## src/rtl/mem_stage.sv

```systemverilog
// Memory-access stage: word/byte load/store over a req/ack data port,
// stalls upstream while an access is outstanding, registers results to writeback.
module mem_stage #(
    parameter int unsigned TIMEOUT = 255
) (
    input  logic        clk,
    input  logic        reset,
    input  logic        in_valid,
    input  logic [31:0] alu_result,
    input  logic [31:0] store_data,
    input  logic [4:0]  in_regD,
    input  logic        in_reg_write,
    input  logic        mem_read,
    input  logic        mem_write,
    input  logic        mem_byte,
    output logic        stall,
    output logic        mem_req,
    output logic        mem_we,
    output logic [31:0] mem_addr,
    output logic [31:0] mem_wdata,
    output logic [3:0]  mem_be,
    input  logic        mem_ack,
    input  logic [31:0] mem_rdata,
    output logic        wb_valid,
    output logic [31:0] wb_data,
    output logic [4:0]  wb_regD,
    output logic        wb_reg_write,
    output logic        mem_error
);

    localparam logic [7:0] CNT_LAST = 8'(TIMEOUT - 1);

    typedef enum logic {
        S_IDLE,
        S_WAIT
    } state_t;

    state_t      r_state;
    state_t      w_next;
    logic [7:0]  r_cnt;
    logic        r_load;
    logic        r_byte;
    logic        r_rw;
    logic [1:0]  r_lane;
    logic [4:0]  r_regD;

    logic        w_is_mem;
    logic        w_misalign;
    logic        w_accept;
    logic        w_last;
    logic [7:0]  w_rbyte;

    assign w_is_mem   = in_valid & (mem_read | mem_write);
    assign w_misalign = w_is_mem & ~mem_byte & (alu_result[1:0] != 2'b00);
    assign w_accept   = w_is_mem & ~w_misalign;
    assign w_last     = (r_cnt == CNT_LAST);
    assign w_rbyte    = mem_rdata[{r_lane, 3'b000} +: 8];

    always_ff @(posedge clk or negedge reset) begin
        if (!reset) begin
            r_state <= S_IDLE;
        end else begin
            r_state <= w_next;
        end
    end

    always_comb begin
        w_next = r_state;
        unique case (r_state)
            S_IDLE: if (w_accept) w_next = S_WAIT;
            S_WAIT: if (mem_ack || w_last) w_next = S_IDLE;
            default: w_next = S_IDLE;
        endcase
    end

    // Ack in the final timeout cycle still releases the stall as a normal completion.
    always_comb begin
        stall = 1'b0;
        unique case (r_state)
            S_IDLE: stall = w_accept;
            S_WAIT: stall = ~(mem_ack | w_last);
            default: stall = 1'b0;
        endcase
    end

    always_ff @(posedge clk or negedge reset) begin
        if (!reset) begin
            mem_req      <= 1'b0;
            mem_we       <= 1'b0;
            mem_addr     <= '0;
            mem_wdata    <= '0;
            mem_be       <= '0;
            wb_valid     <= 1'b0;
            wb_data      <= '0;
            wb_regD      <= '0;
            wb_reg_write <= 1'b0;
            mem_error    <= 1'b0;
            r_cnt        <= '0;
            r_load       <= 1'b0;
            r_byte       <= 1'b0;
            r_rw         <= 1'b0;
            r_lane       <= '0;
            r_regD       <= '0;
        end else begin
            wb_valid <= 1'b0;
            unique case (r_state)
                S_IDLE: begin
                    if (in_valid && !w_is_mem) begin
                        wb_valid     <= 1'b1;
                        wb_data      <= alu_result;
                        wb_regD      <= in_regD;
                        wb_reg_write <= in_reg_write;
                    end else if (w_misalign) begin
                        mem_error    <= 1'b1;
                        wb_valid     <= 1'b1;
                        wb_reg_write <= 1'b0;
                    end else if (w_accept) begin
                        mem_req  <= 1'b1;
                        mem_we   <= ~mem_read;
                        mem_addr <= {alu_result[31:2], 2'b00};
                        r_cnt    <= '0;
                        r_load   <= mem_read;
                        r_byte   <= mem_byte;
                        r_rw     <= in_reg_write;
                        r_lane   <= alu_result[1:0];
                        r_regD   <= in_regD;
                        if (mem_byte) begin
                            mem_be    <= 4'b0001 << alu_result[1:0];
                            mem_wdata <= {4{store_data[7:0]}};
                        end else begin
                            mem_be    <= 4'b1111;
                            mem_wdata <= store_data;
                        end
                    end
                end
                S_WAIT: begin
                    if (mem_ack) begin
                        mem_req      <= 1'b0;
                        wb_valid     <= 1'b1;
                        wb_regD      <= r_regD;
                        wb_reg_write <= r_load & r_rw;
                        if (!r_load) begin
                            wb_data <= '0;
                        end else if (r_byte) begin
                            wb_data <= {24'b0, w_rbyte};
                        end else begin
                            wb_data <= mem_rdata;
                        end
                    end else if (w_last) begin
                        mem_req      <= 1'b0;
                        mem_error    <= 1'b1;
                        wb_valid     <= 1'b1;
                        wb_reg_write <= 1'b0;
                    end else begin
                        r_cnt <= r_cnt + 8'd1;
                    end
                end
                default: ;
            endcase
        end
    end

endmodule
```

## config.mk

```make
export PLATFORM = ihp-sg13g2
export DESIGN_NAME = mem_stage
export DESIGN_NICKNAME = d
export VERILOG_FILES = /design/src/rtl/mem_stage.sv
export SDC_FILE = /design/constraint.sdc
export NUM_CORES = 1
export LEC_CHECK = 0
export ABC_AREA = 1
export BUFFER_PORTS_ARGS = -buffer_cell sg13g2_buf_2
export CAP_MARGIN = 30
export CORE_UTILIZATION = 40
export CTS_CLUSTER_SIZE = 8
export DETAILED_ROUTE_END_ITERATION = 16
export PLACE_DENSITY = 0.64
export SYNTH_ARGS = -nofsm -noshare
export SYNTH_HDL_FRONTEND = slang
export SYNTH_SLANG_ARGS = --single-unit
```

## constraint.sdc

```tcl
create_clock -name clk -period 1.6 [get_ports clk]
set_input_delay 0.32 -clock clk [delete_from_list [all_inputs] [get_ports clk]]
set_output_delay 0.32 -clock clk [all_outputs]
set_load 0.1 [all_outputs]
```

# Word-level counts from Yosys, hierarchy flattened
# Index checks and enable logic that the tools add are counted.
[totals]
input_bits = 109
out_inout_bits = 111
rom_bits = 0
elab_cells = 95
latchBits = 0
n_memories = 0
ram_bits = 0
reg_bits = 127
[classes]
n_reduce_logical = 10
n_mux = 40
n_mul = 0
shifts = 2
n_div = 0
n_eq_ne = 12
order_cmp = 0
addsub = 1
n_bitwise = 13
[ops]
columns = ["cell", "n"]
rows = [
  ["two-way mux 32 bit", 5],
  ["one-hot mux 32 bit (2 select lines)", 1],
  ["two-way mux 8 bit", 5],
  ["indexed part select 32 x 6 -> 8 bit", 1],
  ["two-way mux 1 bit", 18],
  ["!= test 2 bit, second input constant", 8],
  ["one-hot mux 8 bit (2 select lines)", 1],
  ["one-hot mux 1 bit (2 select lines)", 6],
  ["AND reduction 4 bit", 3],
  ["two-way mux 5 bit", 2],
  ["one-hot mux 5 bit (2 select lines)", 1],
  ["adder 8 x 1 -> 8 bit, second input constant", 1],
  ["== test 8 bit, second input constant", 1],
  ["NOT 1 bit", 6],
  ["AND 1 bit", 5],
  ["AND reduction 5 bit", 1],
  ["two-way mux 4 bit", 1],
  ["AND reduction 2 bit", 2],
  ["<< shifter 1 x 2 -> 4 bit, first input constant", 1],
  ["!= test 3 x 2 -> 1 bit, second input constant", 1],
  ["!= test 3 bit, second input constant", 1],
  ["!= test 2 x 1 -> 1 bit, second input constant", 1],
  ["bitwise OR 1 bit", 2],
  ["nonzero test 2 bit", 1],
  ["other kinds (3)", 3],
]

# Longest topological paths before layout
[logic_depth]
ltp_word = 10
mapped_depth = 10
ltp_nobuf = 9

# Worst setup path after synthesis
# Ideal clock, no wire load.
[synth_path]
kind = "input to output"
from = "input port mem_byte"
to = "output port stall"
path_stages = 6
arrival_time_ns = 0.730
setup_slack_ns = 0.550
n_path_buf = 2
path_cell_list = "buf_8 inv_4 nand2_2 nand2_2 nand2_2 buf_8"
[synth_between]
elab_chain_len = 6
[synth_rtl]
columns = ["item", "line", "source"]
rows = [
  ["start: declaration", "15", "input logic mem_byte,"],
  ["NOT 1 bit", "54", "assign w_misalign = w_is_mem & ~mem_byte & (alu_result[1:0] != 2'b00);"],
  ["AND 1 bit (2 in series)", "54", ""],
  ["NOT 1 bit (no line)", "--", ""],
  ["AND 1 bit", "55", "assign w_accept = w_is_mem & ~w_misalign;"],
  ["one-hot mux 1 bit (2 select lines)", "79", "unique case (r_state)"],
  ["end: declaration", "16", "output logic stall,"],
]
# Every way passes these cells.

# Final worst setup path
[layout_path]
from = "register r_state"
to = "output port stall"
[layout_between]
elab_chain_len = 2
[layout_rtl]
columns = ["item", "line", "source"]
rows = [
  ["start: declaration", "38", "state_t r_state;"],
  ["start signal: assignment", "63", "r_state <= w_next;"],
  ["NOT 1 bit (no line)", "--", ""],
  ["one-hot mux 1 bit (2 select lines) (*)", "79", ""],
]
# Mark *: on every way between the ends. The rest lies on a longest branch, timed or not.

==> results.py <==
metrics = {
    "power": {
        "ir_drop_mv": 10.5,
        "total_power_mw": 13.9,
        "power_density_nw_per_um2": 965,
        "p_leak_nw": 889,
    },
    "yosys": {
        "synth_area_per_cell_um2": 19.0,
        "ys_types": 27,
        "ys_ff_latch": 127,
        "yosysSeqAreaShare": 0.575,
        "synth_cells": 570,
        "yosysWarnings": 1,
        "syn_area_um2": 10800,
        "synth_flop_cell": "dfrbpq_1",
    },
    "clock_tree": {
        "clock_latency_ns": 0.37,
        "cts_htree_levels": 5,
        "cts_buffer_depth": 3,
        "cts-buffers-inserted": 49,
        "hold_buffers": 0,
        "clkTransAtPathRegs_ns": 0.02,
        "cts_root_buffer": "buf_8",
        "cts_tree": "done",
        "post_cts_resized": 0,
        "cts.sinks": 127,
    },
    "worst_setup_path": {
        "crit_required_ns": 1.28,
        "path_common_cell": "nand2_2",
        "crit_type": "flop to primary output",
        "path_cells": "buf_1 -> nor2_1 -> nand2_2 -> nand2_2 -> buf_16",
        "crit_family": "simple AND/OR/NAND/NOR gates",
        "max_stage_delay_ns": 0.18,
        "worst-path-max-fanout": 7,
        "endpoint_kind": "primary output",
        "slowest_stage": "dfrbpq_1",
        "arrival_ns": 1.18,
        "start_kind": "flop",
        "path_buf_inv": 2,
    },
    "floorplanning": {
        "rows": 43,
        "core_area_um2": 26700,
        "dieWidth_um": 199,
        "start_util": 0.405,
        "die_y_um": 199,
        "n_tap_cell": 0,
        "die-area_um2": 39800,
        "io_pins": 220,
    },
    "detailed_routing": {
        "avgViaCountPerCell": 5.83,
        "metal2Wirelength_mm": 13.1,
        "drc": 0,
        "vias": 5121,
        "drtIter0Drc": 243,
        "wl_per_cell_um": 30.6,
        "dr.pass1.iters": 4,
        "metal3WireLength_mm": 13.4,
        "drtAntennaViolNets": 0,
        "route.metal4.wl_um": 413,
        "routed_wl_mm": 26.9,
    },
    "job": {
        "drv_cap": 0,
    },
    "place": {
        "io_buffers": 217,
        "place_ws_ns": 0.104,
        "placed_area_um2": 12900,
        "dpl.hpwl_mm": 22.1,
        "place.gp.congestion": 0.594,
    },
    "status": {
        "violations": "fanout limit",
        "outcome": "finished, violations left",
    },
    "sta": {
        "setup_viol": 0,
        "finalClockSkew_ns": 0.00356,
        "drv_fanout": 1,
        "hold_ws_ns": 0.155,
        "fin_crit_sh": 0.940,
        "finalHoldViolCount": 0,
        "finalCriticalPeriod_ns": 1.50,
        "report.final.slew_viol_count": 0,
        "tightest_slew_ns": 0.235,
        "worst_slack_ns": 0.0958,
        "rsz0062_at_grt": "false",
        "relSlewSlack": 0.906,
        "fin_setup_tns_ns": 0,
        "fmax_mhz": 665,
    },
    "layout": {
        "antenna_cells": 0,
        "stdcell_area_um2": 14400,
        "multi_input_area_um2": 3790,
        "area_growth_pct": 33.0,
        "layout.nets": 989,
        "nFillCells": 1436,
        "drive_gt1_frac": 0.356,
        "regArea_um2": 6220,
    },
    "global_route": {
        "antenna_found_initial": 0,
        "grt_pass1_vias": 5659,
        "grtUsageTotal": 0.0891,
        "overflow": 0,
        "grt_pass1_wl_mm": 40.2,
        "grt_max_degree": 17,
    },
    "worst_hold_path": {
        "holdCritPathClass": "input pin to flop",
    },
}
==> cells in the mapped netlist (4+ instances only) <==
| cell type | number | area [µm²] |
|---|---|---|
| a21o_1 | 27 | 343 |
| a21oi_1 | 36 | 327 |
| a21oi_2 | 11 | 160 |
| a22oi_1 | 35 | 380 |
| buf_1 | 8 | 58.1 |
| buf_2 | 5 | 45.4 |
| buf_4 | 6 | 87.1 |
| buf_8 | 12 | 283 |
| dfrbpq_1 | 127 | 6220 |
| inv_1 | 27 | 147 |
| inv_2 | 6 | 43.5 |
| inv_4 | 4 | 43.5 |
| mux2_1 | 44 | 798 |
| nand2_1 | 114 | 827 |
| nand2_2 | 7 | 76.2 |
| nand2b_1 | 8 | 72.6 |
| nand3_1 | 12 | 109 |
| nor2_1 | 19 | 138 |
| o21ai_1 | 49 | 445 |
==> state kept, by name, summed over array words and instances (netlist names), 2 cells and up <==
name       count
wb_regD        5
mem_be         4
mem_wdata     32
r_cnt          8
mem_addr      30
r_lane         2
r_regD         5
wb_data       32
==> power breakdown <==
group | internal [mW] | switching, mW
Sequential | 5.32 | 0.312
Combinational | 0.891 | 3.23
Clock | 2.96 | 1.17
Total | 9.17 | 4.71
==> tightest hold or removal path: stages <==
cell     delay, ns
buf_2         0.06
inv_1         0.04
o21ai_1       0.06
==> area by class of cell <==
cell class	count	share of cell area
multi-input combinational	372	0.263
clock buffer	49	0.105
clock inverter	1	0.000378
sequential	127	0.432
inverter	37	0.0163
tie	2	0.00101
timing repair buffer	291	0.182
==> final timing paths <==
check / startpoint / endpoint / slack, ns / cells after the start
worst max-delay path: r_state / stall / 0.1 / 5
worst min-delay path: in_regD[1] / r_regD[1] / 0.15 / 3
worst max register to register: r_state / mem_wdata[8] / 0.25 / 9
worst min register to register: wb_reg_write / wb_reg_write / 0.28 / 2
max in group asynchronous: reset / wb_data[6] / 0.92 / 4
min in group asynchronous: reset / mem_wdata[23] / 0.19 / 1
==> logic make-up after synthesis <==
kind of cell,synth area share
other,0.000671
AO/OA/AOI/OAI,0.153
buffers and inverters,0.0738
AND/OR/NAND/NOR,0.124
multiplexers,0.0738
flip-flops,0.575
==> cell usage in the layout, fill, tap and decap left out <==
cell type and n:
buf_2 225, nand2_2 7, nand3_1 12, nor2_2 2, nor3_1 1, nand4_1 2
nor2b_1 2, tielo 2, nor3_2 2, nand2b_1 8, buf_16 17, inv_2 6
buf_4 2, nor2b_2 1, mux2_1 44, a21oi_1 36, o21ai_1 49, a21oi_2 11
dfrbpq_1 127, nor2_1 19, inv_1 28, buf_8 36, nand2_1 114, buf_1 60
a21o_1 27, a22oi_1 35, inv_4 4
==> metal layers <==
metal	global-route usage	vias to the layer above	part of all wire
Metal2	0.201	2393	0.49
Metal5	0	-	0
Metal4	0.000890	0	0.015
Metal3	0.158	59	0.50
Metal1	-	2669	-
==> metrics by stage <==
stage,std cells,utilization
6_report,879,0.539
5_1_grt,879,0.539
4_1_cts,878,0.539
3_5_place_dp,828,0.483
3_3_place_gp,826,0.482
2_1_floorplan,571,-
==> what timing repair did <==
item,in CTS,in global routing
setup endpoints to repair,0,1
setup buffers,0,1
endpoints found under the hold margin,0,0
Power figures use the tool's default switching activity.
